### config.mk
export PLATFORM = asap7
export DESIGN_NAME = mesh_link_qbuf
export DESIGN_NICKNAME = d
export VERILOG_FILES = /design/src/rtl/mesh_link_qbuf.sv
export SDC_FILE = /design/constraint.sdc
export NUM_CORES = 1
export LEC_CHECK = 0
export ABC_AREA = 1
export BUFFER_PORTS_ARGS = -buffer_cell BUFx2_ASAP7_75t_R
export CAP_MARGIN = 30
export CELL_PAD_IN_SITES_DETAIL_PLACEMENT = 1
export CELL_PAD_IN_SITES_GLOBAL_PLACEMENT = 1
export CORE_MARGIN = 1
export CORE_UTILIZATION = 49
export CORNER = BC
export DETAILED_ROUTE_END_ITERATION = 10
export PLACE_DENSITY_LB_ADDON = 0.1
export SYNTH_ARGS = -nofsm -noshare
export SYNTH_HDL_FRONTEND = slang
export SYNTH_SLANG_ARGS = --single-unit
### constraint.sdc
# times in ps, capacitances in fF
create_clock -name clk -period 550 [get_ports clk]
set_clock_uncertainty 15 [all_clocks]
set_input_delay 55 -clock clk [delete_from_list [all_inputs] [get_ports clk]]
set_output_delay 55 -clock clk [all_outputs]
set_load 0.5 [all_outputs]
### src/rtl/mesh_link_qbuf.sv
`timescale 1ns/1ps
// mesh_link_qbuf: one buffered, directional hop between neighbouring mesh
// nodes. Packets are split into two class FIFOs by their QoS bit. A
// starvation-limited arbiter drains them into a single registered output
// stage with valid/ready handshake. When the link goes down, input is
// refused. Optionally, the FIFOs are flushed and the discarded packets are
// counted.
//
// Ports:
//   clk, rst_n       clock, asynchronous active-low reset
//   link_en          link up when 1
//   in_vld/in_pkt    upstream packet; in_rdy = may transfer this cycle
//   out_vld/out_pkt  registered downstream packet; out_rdy = accepted
//   occ_hi/occ_lo    per-class FIFO occupancy
//   drop_cnt         saturating count of packets discarded by flushes
module mesh_link_qbuf #(
  parameter int PKT_W         = 23,
  parameter int QOS_BIT       = 20,
  parameter int DEPTH         = 4,
  parameter int STARVE_MAX    = 8,
  parameter int FLUSH_ON_DOWN = 1,
  parameter int CNT_W         = 16
) (
  input  logic                       clk,
  input  logic                       rst_n,
  input  logic                       link_en,
  input  logic                       in_vld,
  input  logic [PKT_W-1:0]           in_pkt,
  output logic                       in_rdy,
  output logic                       out_vld,
  output logic [PKT_W-1:0]           out_pkt,
  input  logic                       out_rdy,
  output logic [$clog2(DEPTH+1)-1:0] occ_hi,
  output logic [$clog2(DEPTH+1)-1:0] occ_lo,
  output logic [CNT_W-1:0]           drop_cnt
);

  localparam int OCC_W = $clog2(DEPTH + 1);
  localparam int PTR_W = $clog2(DEPTH);
  localparam int ADD_W = OCC_W + 1;
  localparam int SUM_W = ((CNT_W > ADD_W) ? CNT_W : ADD_W) + 1;
  localparam logic [OCC_W-1:0] FULL_CNT   = OCC_W'(DEPTH);
  localparam logic [PTR_W-1:0] LAST_PTR   = PTR_W'(DEPTH - 1);
  localparam logic [7:0]       STARVE_LIM = 8'(STARVE_MAX);
  localparam logic [CNT_W-1:0] CNT_MAX    = '1;

  logic [PKT_W-1:0] hi_mem_q [DEPTH];
  logic [PKT_W-1:0] lo_mem_q [DEPTH];
  logic [PTR_W-1:0] hi_wr_q, hi_wr_d, hi_rd_q, hi_rd_d;
  logic [PTR_W-1:0] lo_wr_q, lo_wr_d, lo_rd_q, lo_rd_d;
  logic [OCC_W-1:0] hi_cnt_q, hi_cnt_d, lo_cnt_q, lo_cnt_d;
  logic             out_vld_q, out_vld_d;
  logic [PKT_W-1:0] out_pkt_q, out_pkt_d;
  logic [7:0]       starve_q, starve_d;
  logic [CNT_W-1:0] drop_q, drop_d;
  logic             link_q;

  logic             cls, hi_ne, lo_ne, push, out_free, bypass;
  logic             wr_hi, wr_lo, grant_lo, pop_hi, pop_lo, flush;
  logic [ADD_W-1:0] drop_add;
  logic [SUM_W-1:0] drop_sum;

  // Pointer advance with explicit wrap so non-power-of-two depths work.
  function automatic logic [PTR_W-1:0] ptr_inc(input logic [PTR_W-1:0] p);
    return (p == LAST_PTR) ? '0 : p + 1'b1;
  endfunction

  always_comb begin
    cls      = in_pkt[QOS_BIT];
    hi_ne    = (hi_cnt_q != '0);
    lo_ne    = (lo_cnt_q != '0);
    // Readiness uses pre-pop fullness of the addressed class.
    in_rdy   = link_en && (cls ? (hi_cnt_q != FULL_CNT) : (lo_cnt_q != FULL_CNT));
    push     = in_vld && in_rdy;
    out_free = !out_vld_q || out_rdy;
    // With both FIFOs empty, an incoming packet goes straight to the output
    // register, which gives one-cycle latency through an idle link.
    bypass   = push && out_free && !hi_ne && !lo_ne;
    wr_hi    = push && cls && !bypass;
    wr_lo    = push && !cls && !bypass;
    grant_lo = lo_ne && (!hi_ne || (starve_q == STARVE_LIM));
    pop_lo   = out_free && grant_lo;
    pop_hi   = out_free && hi_ne && !grant_lo;
    flush    = (FLUSH_ON_DOWN != 0) && link_q && !link_en;

    hi_wr_d  = wr_hi  ? ptr_inc(hi_wr_q) : hi_wr_q;
    hi_rd_d  = pop_hi ? ptr_inc(hi_rd_q) : hi_rd_q;
    lo_wr_d  = wr_lo  ? ptr_inc(lo_wr_q) : lo_wr_q;
    lo_rd_d  = pop_lo ? ptr_inc(lo_rd_q) : lo_rd_q;
    hi_cnt_d = hi_cnt_q + OCC_W'(wr_hi) - OCC_W'(pop_hi);
    lo_cnt_d = lo_cnt_q + OCC_W'(wr_lo) - OCC_W'(pop_lo);

    // A packet popped in the detection cycle is delivered, not dropped.
    drop_add = ADD_W'(hi_cnt_q) + ADD_W'(lo_cnt_q) - ADD_W'(pop_hi) - ADD_W'(pop_lo);
    drop_sum = SUM_W'(drop_q) + SUM_W'(drop_add);
    drop_d   = drop_q;
    if (flush) begin
      hi_wr_d  = '0;
      hi_rd_d  = '0;
      hi_cnt_d = '0;
      lo_wr_d  = '0;
      lo_rd_d  = '0;
      lo_cnt_d = '0;
      drop_d   = (drop_sum > SUM_W'(CNT_MAX)) ? CNT_MAX : drop_sum[CNT_W-1:0];
    end

    starve_d = starve_q;
    if (!lo_ne || pop_lo) begin
      starve_d = '0;
    end else if (pop_hi && (starve_q != STARVE_LIM)) begin
      starve_d = starve_q + 8'd1;
    end

    out_vld_d = out_vld_q;
    out_pkt_d = out_pkt_q;
    if (bypass) begin
      out_vld_d = 1'b1;
      out_pkt_d = in_pkt;
    end else if (pop_lo) begin
      out_vld_d = 1'b1;
      out_pkt_d = lo_mem_q[lo_rd_q];
    end else if (pop_hi) begin
      out_vld_d = 1'b1;
      out_pkt_d = hi_mem_q[hi_rd_q];
    end else if (out_rdy) begin
      out_vld_d = 1'b0;
    end
  end

  // Storage needs no reset; occupancy counters define validity.
  always_ff @(posedge clk) begin
    if (wr_hi) hi_mem_q[hi_wr_q] <= in_pkt;
    if (wr_lo) lo_mem_q[lo_wr_q] <= in_pkt;
  end

  always_ff @(posedge clk or negedge rst_n) begin
    if (!rst_n) begin
      hi_wr_q   <= '0;
      hi_rd_q   <= '0;
      hi_cnt_q  <= '0;
      lo_wr_q   <= '0;
      lo_rd_q   <= '0;
      lo_cnt_q  <= '0;
      out_vld_q <= 1'b0;
      out_pkt_q <= '0;
      starve_q  <= '0;
      drop_q    <= '0;
      link_q    <= 1'b0;
    end else begin
      hi_wr_q   <= hi_wr_d;
      hi_rd_q   <= hi_rd_d;
      hi_cnt_q  <= hi_cnt_d;
      lo_wr_q   <= lo_wr_d;
      lo_rd_q   <= lo_rd_d;
      lo_cnt_q  <= lo_cnt_d;
      out_vld_q <= out_vld_d;
      out_pkt_q <= out_pkt_d;
      starve_q  <= starve_d;
      drop_q    <= drop_d;
      link_q    <= link_en;
    end
  end

  assign out_vld  = out_vld_q;
  assign out_pkt  = out_pkt_q;
  assign occ_hi   = hi_cnt_q;
  assign occ_lo   = lo_cnt_q;
  assign drop_cnt = drop_q;

endmodule

### asap7_excerpts/config.mk
# Some lines of asap7/config.mk
# A value set with ?= is a default, which the design's own settings replace.
export DONT_USE_CELLS          = *x1p*_ASAP7* *xp*_ASAP7*
export DONT_USE_CELLS          += SDF* ICG*
export MIN_ROUTING_LAYER       ?= M2
export MIN_CLK_ROUTING_LAYER   ?= M4
export MAX_ROUTING_LAYER       ?= M7
### asap7_excerpts/tech.lef
# Some lines of asap7/lef/asap7_tech_1x_201209.lef
LAYER M2
  TYPE ROUTING ;
  DIRECTION HORIZONTAL ;
  WIDTH 0.018 ;
  PITCH 0.045 0.036 ;
END M2
LAYER M3
  TYPE ROUTING ;
  DIRECTION VERTICAL ;
  PITCH 0.036 ;
  WIDTH 0.018 ;
END M3
LAYER M4
  TYPE ROUTING ;
  DIRECTION HORIZONTAL ;
  PITCH 0.048 ;
  WIDTH 0.024 ;
END M4
LAYER M5
  TYPE ROUTING ;
  DIRECTION VERTICAL ;
  PITCH 0.048 ;
  WIDTH 0.024 ;
END M5
LAYER M6
  TYPE ROUTING ;
  DIRECTION HORIZONTAL ;
  PITCH 0.064 ;
  WIDTH 0.032 ;
END M6
LAYER M7
  TYPE ROUTING ;
  DIRECTION VERTICAL ;
  PITCH 0.064 ;
  WIDTH 0.032 ;
  TYPE ROUTING ;
  DIRECTION VERTICAL ;
END M7
# Some lines of asap7/lef/asap7sc7p5t_28_R_1x_220121a.lef
SITE asap7sc7p5t
  CLASS CORE ;
  SIZE 0.054 BY 0.270 ;
END asap7sc7p5t
### asap7_excerpts/setRC.tcl
# Some lines of asap7/setRC.tcl
# Resistance in kohm and capacitance in fF, per um of wire. Final timing uses extracted values instead.
set_layer_rc -layer M2 -resistance 4.62311E-02 -capacitance 1.84542E-01
set_layer_rc -layer M3 -resistance 3.63251E-02 -capacitance 1.53955E-01
set_layer_rc -layer M4 -resistance 2.03083E-02 -capacitance 1.89434E-01
set_layer_rc -layer M5 -resistance 1.93005E-02 -capacitance 1.71593E-01
set_layer_rc -layer M6 -resistance 1.18619E-02 -capacitance 1.76146E-01
set_layer_rc -layer M7 -resistance 1.25311E-02 -capacitance 1.47030E-01
set_wire_rc -signal -resistance 3.23151E-02 -capacitance 1.73323E-01
set_wire_rc -clock -resistance 5.13971E-02 -capacitance 1.44549E-01
### asap7_excerpts/cells.lib
/* Excerpt of the cell library that the flow read, with its values unchanged. It holds, for a
   selection of cell families, the type with the most total area after synthesis (run 1). It also
   covers part of the worst setup path after synthesis (run 1). Some of that path's arcs have their
   delay table, in full. Where several tables fit an arc's edges, the slowest sets its delay; tables
   that set no delay on this path are left out. The other tables are samples, cut to their first
   index points. All files have the units and conditions of the first. Other cells, attributes and
   tables are omitted. */
/* asap7/lib/NLDM/asap7sc7p5t_AO_RVT_FF_nldm_211120.lib.gz */
library (asap7sc7p5t_AO_RVT_FF_nldm_211120) {
  delay_model : table_lookup;
  capacitive_load_unit (1,ff);
  leakage_power_unit : "1pW";
  time_unit : "1ps";
  voltage_unit : "1V";
  input_threshold_pct_fall : 50;
  input_threshold_pct_rise : 50;
  nom_temperature : 0;
  nom_voltage : 0.77;
  output_threshold_pct_fall : 50;
  output_threshold_pct_rise : 50;
  slew_lower_threshold_pct_fall : 10;
  slew_lower_threshold_pct_rise : 10;
  slew_upper_threshold_pct_fall : 90;
  slew_upper_threshold_pct_rise : 90;
  operating_conditions (PVT_0P77V_0C) {
    process : 1;
    temperature : 0;
    voltage : 0.77;
  }
  cell (AO21x1_ASAP7_75t_R) {
    area : 0.08748;
    leakage_power () {
      value : 82.0151;
    }
    pin (Y) {
      direction : output;
      function : "(A1 * A2) + (B)";
    }
    pin (A1) {
      direction : input;
      capacitance : 0.620008;
    }
    pin (A2) {
      direction : input;
      capacitance : 0.634173;
    }
    pin (B) {
      direction : input;
      capacitance : 0.634463;
    }
  }
}
/* asap7/lib/NLDM/asap7sc7p5t_OA_RVT_FF_nldm_211120.lib.gz */
library (asap7sc7p5t_OA_RVT_FF_nldm_211120) {
  lu_table_template (delay_template_7x7_x1) {
    variable_1 : input_net_transition;
    variable_2 : total_output_net_capacitance;
  }
  cell (OA21x2_ASAP7_75t_R) {
    area : 0.10206;
    leakage_power () {
      value : 118.393;
    }
    pin (Y) {
      direction : output;
      function : "(A1 * B) + (A2 * B)";
    }
    pin (A1) {
      direction : input;
      capacitance : 0.618357;
    }
    pin (A2) {
      direction : input;
      capacitance : 0.64849;
    }
    pin (B) {
      direction : input;
      capacitance : 0.636321;
    }
  }
  cell (OAI21x1_ASAP7_75t_R) {
    area : 0.11664;
    pin (Y) {
      direction : output;
      function : "(!A1 * !A2) + (!B)";
      timing () {
        related_pin : "B";
        timing_sense : negative_unate;
        timing_type : combinational;
        when : "(!A1 * A2)";
        cell_fall (delay_template_7x7_x1) {
          index_1 ("5, 10, 20, 40, 80, 160, 320");
          index_2 ("0.72, 1.44, 2.88, 5.76, 11.52, 23.04, 46.08");
          values ( \
            "6.41503, 7.94793, 10.8912, 16.7177, 28.2227, 51.147, 97.0031", \
            "7.78411, 9.36725, 12.2977, 18.1639, 29.6751, 52.5956, 98.4508", \
            "9.66994, 11.7389, 15.2334, 21.1872, 32.652, 55.5896, 101.466", \
            "12.1052, 14.8063, 19.3571, 26.8192, 38.8282, 61.7045, 107.501", \
            "15.1958, 18.5703, 24.6103, 34.2527, 49.8587, 74.4561, 119.809", \
            "19.0765, 23.6156, 31.3625, 44.044, 64.2325, 95.8091, 145.462", \
            "23.9002, 29.6323, 39.6863, 56.1053, 82.5741, 124.173, 187.561" \
          );
        }
      }
    }
    pin (A1) {
      direction : input;
      capacitance : 1.23921;
    }
    pin (A2) {
      direction : input;
      capacitance : 1.07892;
    }
    pin (B) {
      direction : input;
      capacitance : 1.37889;
    }
  }
}
/* asap7/lib/NLDM/asap7sc7p5t_SIMPLE_RVT_FF_nldm_211120.lib.gz */
library (asap7sc7p5t_SIMPLE_RVT_FF_nldm_250407) {
  lu_table_template (delay_template_7x7) {
    variable_1 : input_net_transition;
    variable_2 : total_output_net_capacitance;
  }
  cell (FAx1_ASAP7_75t_R) {
    area : 0.20412;
    pin (CON) {
      direction : output;
      function : "(!A * !B) + (!A * !CI) + (!B * !CI)";
    }
    pin (SN) {
      direction : output;
      function : "(A * B * !CI) + (A * !B * CI) + (!A * B * CI) + (!A * !B * !CI)";
      timing () {
        related_pin : "CON";
        timing_sense : negative_unate;
        timing_type : combinational_rise;
        when : "(!A * !B * CI)";
        cell_rise (delay_template_7x7) {
          index_1 ("5, 10, 20, 40, 80, 160, 320");
          index_2 ("0.72, 1.44, 2.88, 5.76, 11.52, 23.04, 46.08");
          values ( \
            "8.37064, 11.2409, 16.8314, 27.8786, 49.8797, 93.8211, 181.665", \
            "9.98035, 12.8611, 18.4918, 29.5638, 51.5913, 95.5521, 183.401", \
            "12.8218, 16.15, 21.8342, 32.9483, 55.0037, 98.9777, 186.85", \
            "16.6515, 21.0538, 28.2091, 39.7575, 61.8768, 105.893, 193.825", \
            "21.8325, 27.6352, 37.2531, 52.181, 75.6198, 119.698, 207.678", \
            "29.0808, 36.6809, 49.4258, 69.3199, 100.054, 147.357, 235.385", \
            "39.6029, 49.5919, 66.1028, 92.4013, 133.344, 195.7, 290.761" \
          );
        }
      }
    }
    pin (A) {
      direction : input;
      capacitance : 2.04328;
    }
    pin (B) {
      direction : input;
      capacitance : 2.24198;
    }
    pin (CI) {
      direction : input;
      capacitance : 1.65129;
    }
  }
  cell (NOR2x1_ASAP7_75t_R) {
    area : 0.08748;
    pin (Y) {
      direction : output;
      function : "(!A * !B)";
      timing () {
        related_pin : "A";
        timing_sense : negative_unate;
        timing_type : combinational;
        cell_rise (delay_template_7x7) {
          index_1 ("5, 10, 20, 40, 80, 160, 320");
          index_2 ("0.72, 1.44, 2.88, 5.76, 11.52, 23.04, 46.08");
          values ( \
            "6.86443, 8.7756, 12.5136, 19.903, 34.6269, 64.0376, 122.84", \
            "8.09743, 10.0696, 13.8263, 21.2394, 35.9857, 65.4102, 124.214", \
            "9.68593, 12.0373, 16.2116, 23.694, 38.4751, 67.9067, 126.715", \
            "11.8207, 14.7139, 19.708, 28.227, 43.2802, 72.8003, 131.671", \
            "14.3046, 18.1744, 24.5239, 34.8944, 52.2046, 82.3969, 141.324", \
            "17.0951, 22.3245, 30.7872, 44.084, 65.2124, 100.05, 160.623", \
            "20.6172, 27.5904, 38.7637, 56.2782, 83.3718, 126.063, 195.986" \
          );
        }
      }
    }
    pin (A) {
      direction : input;
      capacitance : 1.08944;
    }
    pin (B) {
      direction : input;
      capacitance : 1.10419;
    }
  }
}
/* asap7/lib/NLDM/asap7sc7p5t_SEQ_RVT_FF_nldm_220123.lib */
library (asap7sc7p5t_SEQ_RVT_FF_nldm_220123) {
  power_lut_template (passive_power_template_7x1) {
    variable_1 : input_transition_time;
  }
  cell (DFFHQNx1_ASAP7_75t_R) {
    area : 0.2916;
    leakage_power () {
      value : 150.698;
    }
    pin (QN) {
      direction : output;
      function : "IQN";
    }
    pin (CLK) {
      direction : input;
      capacitance : 0.52201;
      internal_power () {
        when : "(!D * !QN)";
        fall_power (passive_power_template_7x1) {
          index_1 ("5, 10");
          values ( \
            "0.729938, 0.724046" \
          );
        }
      }
    }
    pin (D) {
      direction : input;
      capacitance : 0.62135;
    }
    ff (IQN,IQNN) {
      clocked_on : "CLK";
      next_state : "!D";
    }
  }
}
Use of the excerpt's cells after synthesis (run 1)
{ "synth_cells_by_type": {"columns": ["lib_cell", "n", "area_um2"], "rows": [
  ["DFFHQNx1", 184, 53.654],
  ["AO21x1", 250, 21.870],
  ["OA21x2", 138, 14.084],
  ["NOR2x1", 119, 10.410],
  ["OAI21x1", 18, 2.100],
  ["FAx1", 7, 1.429],
  ["other types (31)", 616, 70.742],
  ["all cells", 1332, 174.289]
]} }

Worst setup path after synthesis (run 1), arc by arc
Ideal clock, no wire load.
{ "synth_path_start": {"path_kind": "input to register", "input_arrival_ps": 55.0} }
{ "synth_arcs": {"columns": ["lib_cell", "pins", "edge_in_out", "input_slew_ps", "output_load_fF", "cell_delay_ps", "t_out_ps"], "rows": [
  ["NOR2x2", "B to Y", "rise to fall", 0.0, 4.69, 8.4, 63.4],
  ["INVx1", "A to Y", "fall to rise", 19.9, 2.67, 15.4, 78.8],
  ["OAI21x1", "B to Y", "rise to fall", 20.2, 7.50, 24.7, 103.5],
  ["NOR2x2", "B to Y", "fall to rise", 38.6, 4.23, 17.7, 121.2],
  ["AO21x1", "B to Y", "rise to rise", 23.3, 2.57, 19.7, 140.9],
  ["FAx1", "CI to CON", "rise to fall", 18.6, 4.30, 29.9, 170.8],
  ["FAx1", "CON to SN", "fall to rise", 50.0, 1.10, 20.5, 191.3],
  ["NOR2x1", "B to Y", "rise to fall", 33.6, 1.92, 15.2, 206.5],
  ["INVx1", "A to Y", "fall to rise", 17.6, 2.73, 14.8, 221.3],
  ["FAx1", "CI to SN", "rise to fall", 20.0, 2.24, 49.9, 271.2],
  ["FAx1", "B to CON", "fall to rise", 43.1, 2.24, 34.2, 305.4],
  ["FAx1", "B to CON", "rise to fall", 45.9, 1.73, 27.0, 332.4],
  ["INVx1", "A to Y", "fall to rise", 33.2, 2.27, 17.3, 349.7],
  ["AO21x1", "A1 to Y", "rise to rise", 21.5, 1.93, 18.5, 368.1],
  ["INVx1", "A to Y", "rise to fall", 15.1, 3.33, 14.0, 382.1],
  ["NAND3x2", "B to Y", "fall to rise", 19.2, 6.38, 21.1, 403.2],
  ["NOR3x1", "A to Y", "rise to fall", 32.3, 2.87, 19.4, 422.6],
  ["AND2x2", "A to Y", "fall to fall", 24.1, 1.09, 20.3, 443.0],
  ["NOR2x1", "A to Y", "fall to rise", 6.8, 0.62, 7.1, 450.0]
]} }
{ "synth_path_end": {"t_arrival_ps": 450.0, "required_ps": 520.1, "path_slack_ps": 70.1} }

==> impl_metrics.ini, run 1 <==
[drt]
drt-m2-wl_um = 1620
drc = 0
ant_nets = 0
post_drt_wl_per_cell_um = 2.35
wl_m3_um = 1880
drt_wl_total_um = 3850
via_per_inst = 7.27
drtIter0Drc = 236
firstDrtPassIters = 4
via_count = 11900
wl_m4_um = 288

[synth]
async_flop_share = 0.255
yosys.area_share.simple = 0.199
synth_comb_area_leader = compound AO/OA/AOI/OAI gates
synth_cells = 1332
synth_compound_area_frac = 0.258
ys_ff_latch = 247
synth-main-ff-cell = DFFHQNx1
synth_largest_area_cell = DFFHQNx1
synthAdderAreaFrac = 0.00820
synth-warning-count = 1
synth_area_leaders = DFFHQNx1 (31%), DFFASRHQNx1 (14%), AO21x1 (13%)
synth_cell_type_count = 37
avgSynthCellArea_um2 = 0.131
seq_area_frac_synth = 0.445
synth-xor-area-share = 0.0101
syn_area_um2 = 174
synth_top_area_frac = 0.308

[worst_setup_path]
crit_family = adder cells
reg2reg_slack_ps = 31
path_common_cell = FAx1
r2r-end = drop_cnt[9]
reg2reg_depth = 17
cp-end-kind = flip-flop
arrival_ps = 569
criticalPathCategory = reg2reg
slowest_stage = DFFASRHQNx1
critPathMaxStageDelay_ps = 66
crit_buf_inv = 4
crit_start = occ_lo[0]
worst_ep_required_time_ps = 600
cp_max_fo = 12
timing.rr.start = occ_lo[0]
crit_chain = NAND3x2 > OAI21x1 > NOR2x2 > AO21x1 > FAx1 > NOR2x1 > INVx1 > FAx1 > FAx1 > FAx1 > INVx1 > AO21x1 > INVx1 > NAND3x2 > INVx5 > NAND2x2 > OAI21x1
worst_setup_path_start_kind = flip-flop

[timing]
worst_pin_slew_ps = 192
fin_setup_tns_ps = 0
period_share = 0.944
period_needed_ps = 519
hold_violations = 0
grt_setup_unrepaired = no
maxSlewHeadroom = 0.401
setup_viol = 0
max_freq_mhz = 1930
finalMaxSlewViolations = 0
hold_slack_ps = 5.31

[hold_path]
hp-class = in2reg
holdPathStages = 3
hold_path_end = hi_mem_q[1][6]
min-delay-start = in_pkt[6]

[clock_network]
cts_root_buf = BUFx4
clock-sinks = 247
numCtsBuffers = 29
clockBufferDepth = 3
post_cts.repair.setup_buffers = 0
cts-resized-gates = 0
htreeDepth = 1
clock_latency_ps = 75
tritoncts = done
clk_pin_slew_ps = 12

[place]
gp_congestion = 0.559
dpl.hpwl_um = 2350
io_buffers = 74

[global_routing]
track_usage = 0.106
grt_max_degree = 48
grt_pass1_vias = 11300
grt-ovfl-total = 0
grt_pass1_wl_um = 5940

[final_layout]
final_common_cell = AO21x1
final_layout_size_suffix_gt1_frac = 0.276
diodes = 0
final_cell_mix = AO21x1 (250), DFFHQNx1 (184), BUFx2 (146)
area.growth.synth_to_final_pct = 10.2
layout.nets = 1517

[floorplan]
start_util = 0.498
core_area_um2 = 350
rows = 69
die-area_um2 = 435
floorplan.die.width_um = 20.9
num_io_pins = 75
die_h_um = 20.9

[power]
totalPowerFinal_mw = 3.47
vdd_drop_max_v = 0.00374
p_leak_nw = 109
p_per_area_nw_per_um2 = 18100

[run_status]
status = finished clean

[run]
drv_cap = 0
metrics by stage:
| stage | setup slack [ps] | instance area [um2] | utilization | std cells |
|---|---|---|---|---|
| after floorplan | 70.1 | 177 | - | 1394 |
| after global placement | 35.7 | 180 | 0.515 | 1526 |
| after detailed placement | 31.7 | 180 | 0.515 | 1526 |
| after CTS | 30.9 | 192 | 0.548 | 1636 |
| after global routing | 6.36 | 192 | 0.549 | 1642 |
| final | 30.7 | 192 | 0.549 | 1642 |
routing by layer:
metal  track usage  vias up  share of wire
M7               0        -        0.00052
M6               0        2              0
M5          0.0154        2          0.017
M4          0.0204       70          0.075
M3           0.223      497           0.49
M2           0.257     6764           0.42
M1               -     4602              -
cells in the mapped netlist, types with 4 or more instances:
| master | instances |
|---|---|
| AO21x1 | 250 |
| DFFHQNx1 | 184 |
| OA21x2 | 138 |
| NAND2x1 | 135 |
| INVx1 | 128 |
| NOR2x1 | 119 |
| BUFx2 | 79 |
| DFFASRHQNx1 | 63 |
| AND3x1 | 45 |
| AND2x2 | 33 |
| AOI21x1 | 27 |
| AO221x1 | 22 |
| OAI21x1 | 18 |
| OR3x1 | 13 |
| BUFx3 | 11 |
| XOR2x2 | 10 |
| NAND2x2 | 8 |
| FAx1 | 7 |
| AND4x1 | 5 |
| BUFx6f | 5 |
| NOR2x2 | 4 |
| OR5x1 | 4 |
power breakdown:
| group | internal, mW | total, mW | switching [mW] |
|---|---|---|---|
| sequential | 1.13 | 1.30 | 0.175 |
| clock | 0.314 | 0.558 | 0.244 |
| combinational | 0.843 | 1.61 | 0.770 |
cells by family after synthesis:
logic type	after synthesis
AO/OA/AOI/OAI	459
XOR/XNOR	11
adder cells (fa/ha/maj)	7
buffers and inverters	230
flip-flops	247
other	1
AND/OR/NAND/NOR	377
flip-flops by register name, indices dropped and copies added (netlist names):
| name | cells |
|---|---|
| out_vld | 1 |
| occ_lo | 3 |
| lo_rd_q | 2 |
| lo_wr_q | 2 |
| link_q | 1 |
| hi_wr_q | 2 |
| hi_rd_q | 2 |
| lo_mem_q | 92 |
| hi_mem_q | 92 |
| out_pkt | 23 |
| occ_hi | 3 |
| starve_q | 8 |
| drop_cnt | 16 |
layout make-up:
class,instances,area (um2)
Sequential cell,247,77.5
Tap cell,138,4.02
Clock buffer,51,7.14
Fill cell,2470,158
Clock inverter,2,0.131
Multi-Input combinational cell,854,82.9
Timing Repair Buffer,154,11.6
Inverter,133,5.95
Tie cell,63,2.76
worst register-to-register path, stage by stage, from the launching register on:
cell	delay (ps)
DFFASRHQNx1	66
NAND3x2	30
OAI21x1	16
NOR2x2	15
AO21x1	20
FAx1	53
NOR2x1	17
INVx1	18
FAx1	52
FAx1	37
FAx1	29
INVx1	18
AO21x1	19
INVx1	15
NAND3x2	22
INVx5	13
NAND2x2	35
OAI21x1	19
repair_timing:
item,CTS,global route
endpoints found under the setup margin,0,0
hold endpoints to repair,183,15
hold buffers,57,6
worst max path at each step:
stage	to	slack, ps	cells after the start
2_1_floorplan	drop_cnt[12]	70	18
3_3_place_gp	drop_cnt[10]	36	19
3_5_place_dp	drop_cnt[14]	32	19
4_1_cts	drop_cnt[9]	31	17
5_1_grt	drop_cnt[9]	6	16
6_report	drop_cnt[9]	31	17
(Power assumes the default switching activity.)
==> run 2: changes to the inputs <==
Settings changed: CORE_UTILIZATION 49 to 46.
==> run 2 against run 1 <==
Core utilization shrank 2.8 points. Sequential cell count is the same. Via count grew 0.58%. Non-clock buffer count grew 5. Fmax grew 0.14%. Cell count grew 0.55%. Count of clock-buffer cells in the layout shrank 1. Setup slack gained 0.75 ps. Critical path depth shrank 1. Sequential share of layout area shrank 0.29 points. Global-route usage shrank 0.27 points. Critical endpoint is now drop_cnt[5]. Largest cell class unchanged. Largest power group unchanged.
==> impl_metrics.ini, run 2 (synthesized netlist as in run 1, its figures left out) <==
[run_status]
status = finished clean

[clock_network]
clockBufferDepth = 3
clk_pin_slew_ps = 12
cts_root_buf = BUFx4
numCtsBuffers = 30
clock_latency_ps = 77
cts-resized-gates = 0
clock-sinks = 247
cts-hold-fix-buffers = 64
htreeDepth = 1
post_cts.repair.setup_buffers = 0
tritoncts = done

[hold_path]
hold_path_end = out_pkt[22]
hp-class = in2reg
holdPathStages = 4
min-delay-start = in_pkt[22]

[drt]
via_count = 12000
post_drt_wl_per_cell_um = 2.38
drc = 0
ant_nets = 0
drtIter0Drc = 205
drt_wl_total_um = 3920
firstDrtPassIters = 4
via_per_inst = 7.27

[worst_setup_path]
timing.rr.start = occ_hi[0]
worst_setup_path_start_kind = flip-flop
criticalPathCategory = reg2reg
cp-end-kind = flip-flop
reg2reg_depth = 16
cp_max_fo = 12
arrival_ps = 572
worst_ep_required_time_ps = 604
reg2reg_slack_ps = 31
r2r-end = drop_cnt[5]

[floorplan]
floorplan.die.width_um = 21.5
die_h_um = 21.5
die-area_um2 = 461
core_area_um2 = 372
rows = 71
start_util = 0.469
num_io_pins = 75

[final_layout]
n_fill_cell = 2544
diodes = 0
layout.nets = 1523
final_cells = 1651
regArea_um2 = 77.5
area.growth.synth_to_final_pct = 11.0
final_cell_mix = AO21x1 (250), DFFHQNx1 (184), BUFx2 (153)
final_common_cell = AO21x1
multiInputGateArea_um2 = 82.9
final_layout_size_suffix_gt1_frac = 0.278

[place]
dp.cells = 1532
dpl.hpwl_um = 2330
gp_congestion = 0.542
io_buffers = 74

[global_routing]
grt_pass1_vias = 11300
grt-ovfl-total = 0
track_usage = 0.104
grt_max_degree = 49
grt_pass1_wl_um = 6080

[timing]
grt_setup_unrepaired = no
setup_viol = 0
hold_violations = 0
max_freq_mhz = 1930
fin_setup_tns_ps = 0
worst_pin_slew_ps = 193
maxSlewHeadroom = 0.396
period_needed_ps = 519
period_share = 0.943
finalMaxSlewViolations = 0

[power]
p_leak_nw = 111
p_per_area_nw_per_um2 = 18100
vdd_drop_max_v = 0.00441

[run]
drv_cap = 0
[run 2: worst max-delay path by stage]
stage,from,end,slack (ps)
3_5_place_dp,out_rdy,drop_cnt[5],31
4_1_cts,occ_hi[0],drop_cnt[5],30
3_3_place_gp,out_rdy,drop_cnt[8],36
6_report,occ_hi[0],drop_cnt[5],31
2_1_floorplan,out_rdy,drop_cnt[12],70
5_1_grt,occ_hi[0],drop_cnt[5],6
[run 2: area by class of cell]
class,count,area share
clock buffer,50,0.0383
multi-input combinational,854,0.429
clock inverter,3,0.00113
sequential,247,0.401
inverter,133,0.0307
tap,142,0.0214
tie,63,0.0142
timing repair buffer,159,0.0649
[run 2: layer usage]
metal | part of all wire | up-vias | GRT usage | wire (um)
M4 | 0.073 | 59 | 0.0213 | 288
M6 | 0 | 0 | 0 | 0
M2 | 0.43 | 6854 | 0.253 | 1670
M1 | - | 4613 | - | -
M5 | 0.018 | 0 | 0.0138 | 71
M7 | 0 | - | 0 | 0
M3 | 0.48 | 480 | 0.215 | 1890
[run 2: worst max-delay path: stages (launching register included)]
cell and delay (ps):
DFFASRHQNx1 69, INVx1 34, NOR2x2 21, AO21x1 25, FAx1 58, NOR2x1 16
INVx1 14, FAx1 50, FAx1 36, FAx1 29, INVx1 18, AO21x1 19
INVx1 15, NAND3x2 23, INVx5 12, NAND2x2 36, OAI21x1 15
[run 2: where the power goes]
| part | total, mW | internal, mW | switching [mW] | leakage (nW) |
|---|---|---|---|---|
| registers | 1.30 | 1.13 | 0.175 | 32.7 |
| clock network | 0.587 | 0.338 | 0.249 | 6.38 |
| logic | 1.62 | 0.847 | 0.772 | 71.5 |
| total | 3.51 | 2.31 | 1.20 | 111 |
[run 2: per-stage QoR]
step	power, mW	utilization	hold WS, ps	worst slack (ps)	cell area (um2)
after floorplan	2.73	-	17.4	70.1	177
after detailed placement	2.93	0.487	18.3	30.5	181
after CTS	3.52	0.520	0.718	29.8	193
final	3.51	0.521	5.00	31.5	194
after global routing	3.64	0.521	0.643	5.51	194
after global placement	2.92	0.486	18.3	36.4	180
==> run 3: changes to the inputs <==
Settings changed: CORE_UTILIZATION 46 to 44.
Clock period 550 ps to 440 ps, I/O delays scaled along.
==> run 3 against run 2 <==
Sequential cell count did not move. Cell count rose by 4.5%. Design area rose by 2.7%. Hold slack improved by 1.2 ps. Via count rose by 2.0%. Power rose by 28%. Sequential power rose by 24%. Clock power rose by 22%. Largest cell class unchanged. Highest routed layer unchanged.
==> impl_metrics.ini, run 3 (synthesized netlist as in run 1, its figures left out) <==
[worst_setup_path]
r2r-end = drop_cnt[12]
critical_path.endpoint = drop_cnt[12]
worst_setup_path_start_kind = flip-flop
arrival_ps = 477
crit_start = occ_lo[1]
reg2reg_depth = 16
cp_max_fo = 4
criticalPathCategory = reg2reg
cp-end-kind = flip-flop
reg2reg_slack_ps = 8
worst_ep_required_time_ps = 485
timing.rr.start = occ_lo[1]

[clock_network]
htreeDepth = 1
clk_pin_slew_ps = 13
clockBufferDepth = 3
clock-sinks = 247
tritoncts = done
cts_root_buf = BUFx4
numCtsBuffers = 30
clock_latency_ps = 77

[run_status]
status = finished clean

[power]
vdd_drop_max_v = 0.00500
p_per_area_nw_per_um2 = 22500
p_leak_nw = 116

[drt]
drtIter0Drc = 182
post_drt_wl_per_cell_um = 2.34
drt_wl_total_um = 4030
firstDrtPassIters = 4
ant_nets = 0
via_count = 12200
via_per_inst = 7.10
drc = 0

[timing]
grt_setup_unrepaired = yes
hold_slack_ps = 6.23
max_freq_mhz = 2320
finalMaxSlewViolations = 0
hold_violations = 0
setup_viol = 0
maxSlewHeadroom = 0.411
period_needed_ps = 432
worst_pin_slew_ps = 188
period_share = 0.981

[final_layout]
diodes = 0
layout.nets = 1590
final_cell_mix = AO21x1 (248), BUFx2 (190), DFFHQNx1 (184)
area.growth.synth_to_final_pct = 14.0
n_fill_cell = 2699
final_layout_size_suffix_gt1_frac = 0.313
final_common_cell = AO21x1
final_cells = 1725

[floorplan]
num_io_pins = 75
rows = 73
floorplan.die.width_um = 21.9
core_area_um2 = 392
die-area_um2 = 480
start_util = 0.445
die_h_um = 21.9

[place]
io_buffers = 74
dp.cells = 1556
gp_congestion = 0.551
dpl.hpwl_um = 2430

[global_routing]
track_usage = 0.101
grt-ovfl-total = 0
grt_max_degree = 50
grt_pass1_vias = 11500
grt_pass1_wl_um = 6250

[hold_path]
hp-class = in2reg
holdPathStages = 6

[run]
drv_cap = 0
==> run 3: cell types whose count changed in the layout (fill, tap and decap cells not counted), sizes merged <==
cell,before,now
BUF,209,280
INV,136,135
==> run 3: what timing repair did <==
| action | CTS | global route |
|---|---|---|
| pin swaps | 1 | 14 |
| resized for setup | 0 | 4 |
| endpoints found under the hold margin | 238 | 0 |
| hold buffers | 103 | 0 |
| endpoints found under the setup margin | 8 | 13 |
| setup buffers | 1 | 9 |
| gates cloned | 0 | 0 |
==> run 3: layout make-up <==
cell class,instances,area [um2],area share
clock inverter,2,0.117,0.000587
tie,63,2.76,0.0139
multi-input combinational,854,83.0,0.418
sequential,247,77.5,0.390
tap,146,4.26,0.0214
timing repair buffer,226,17.5,0.0883
inverter,133,6.01,0.0302
clock buffer,54,7.41,0.0373
==> run 3: stage by stage <==
step                area, um2  utilization  setup WS (ps)  total power, mW  TNS (ps)
floorplan                 177            -          -22.1             3.41      -186
global placement          183        0.466          -5.29             3.69     -25.7
detailed placement        183        0.466          -6.22             3.71     -37.0
CTS                       198        0.505           7.63             4.46         0
global route              199        0.507          -10.8             4.64     -97.2
finish                    199        0.507           8.46             4.48         0
==> run 3: metal layers <==
layer,wire (um),share of wire,track usage
M7,0,0,0
M6,0,0,0
M5,70,0.017,0.0165
M4,258,0.064,0.0172
M3,1980,0.49,0.211
M2,1720,0.43,0.247
==> run 3: power by group <==
group	internal (mW)	leakage (nW)	switching [mW]
Clock	0.406	6.11	0.311
Combinational	1.14	76.7	1.01
Sequential	1.41	32.7	0.203
==> run 3: worst max-delay path: stages, from the launching register on <==
cell and delay [ps]:
DFFASRHQNx1 51, NAND3x2 12, OAI21x1 18, NOR2x2 10, AO21x2 23, FAx1 48
NOR2x1 16, INVx2 9, FAx1 45, FAx1 32, FAx1 29, NAND2x1 21
OAI21x1 17, NAND3x2 25, NOR3x1 14, AND2x2 19, NOR2x1 7
==> run 3: worst min-delay path by stage <==
stage                               start              end  slack, ps
after floorplan                     rst_n      drop_cnt[0]         12
after global placement    hi_mem_q[2][20]  hi_mem_q[2][20]         19
after detailed placement  hi_mem_q[2][20]  hi_mem_q[2][20]         18
after CTS                      in_pkt[12]  hi_mem_q[1][12]          2
after global routing           in_pkt[14]  hi_mem_q[1][14]          2
final                          in_pkt[22]  hi_mem_q[1][22]          6
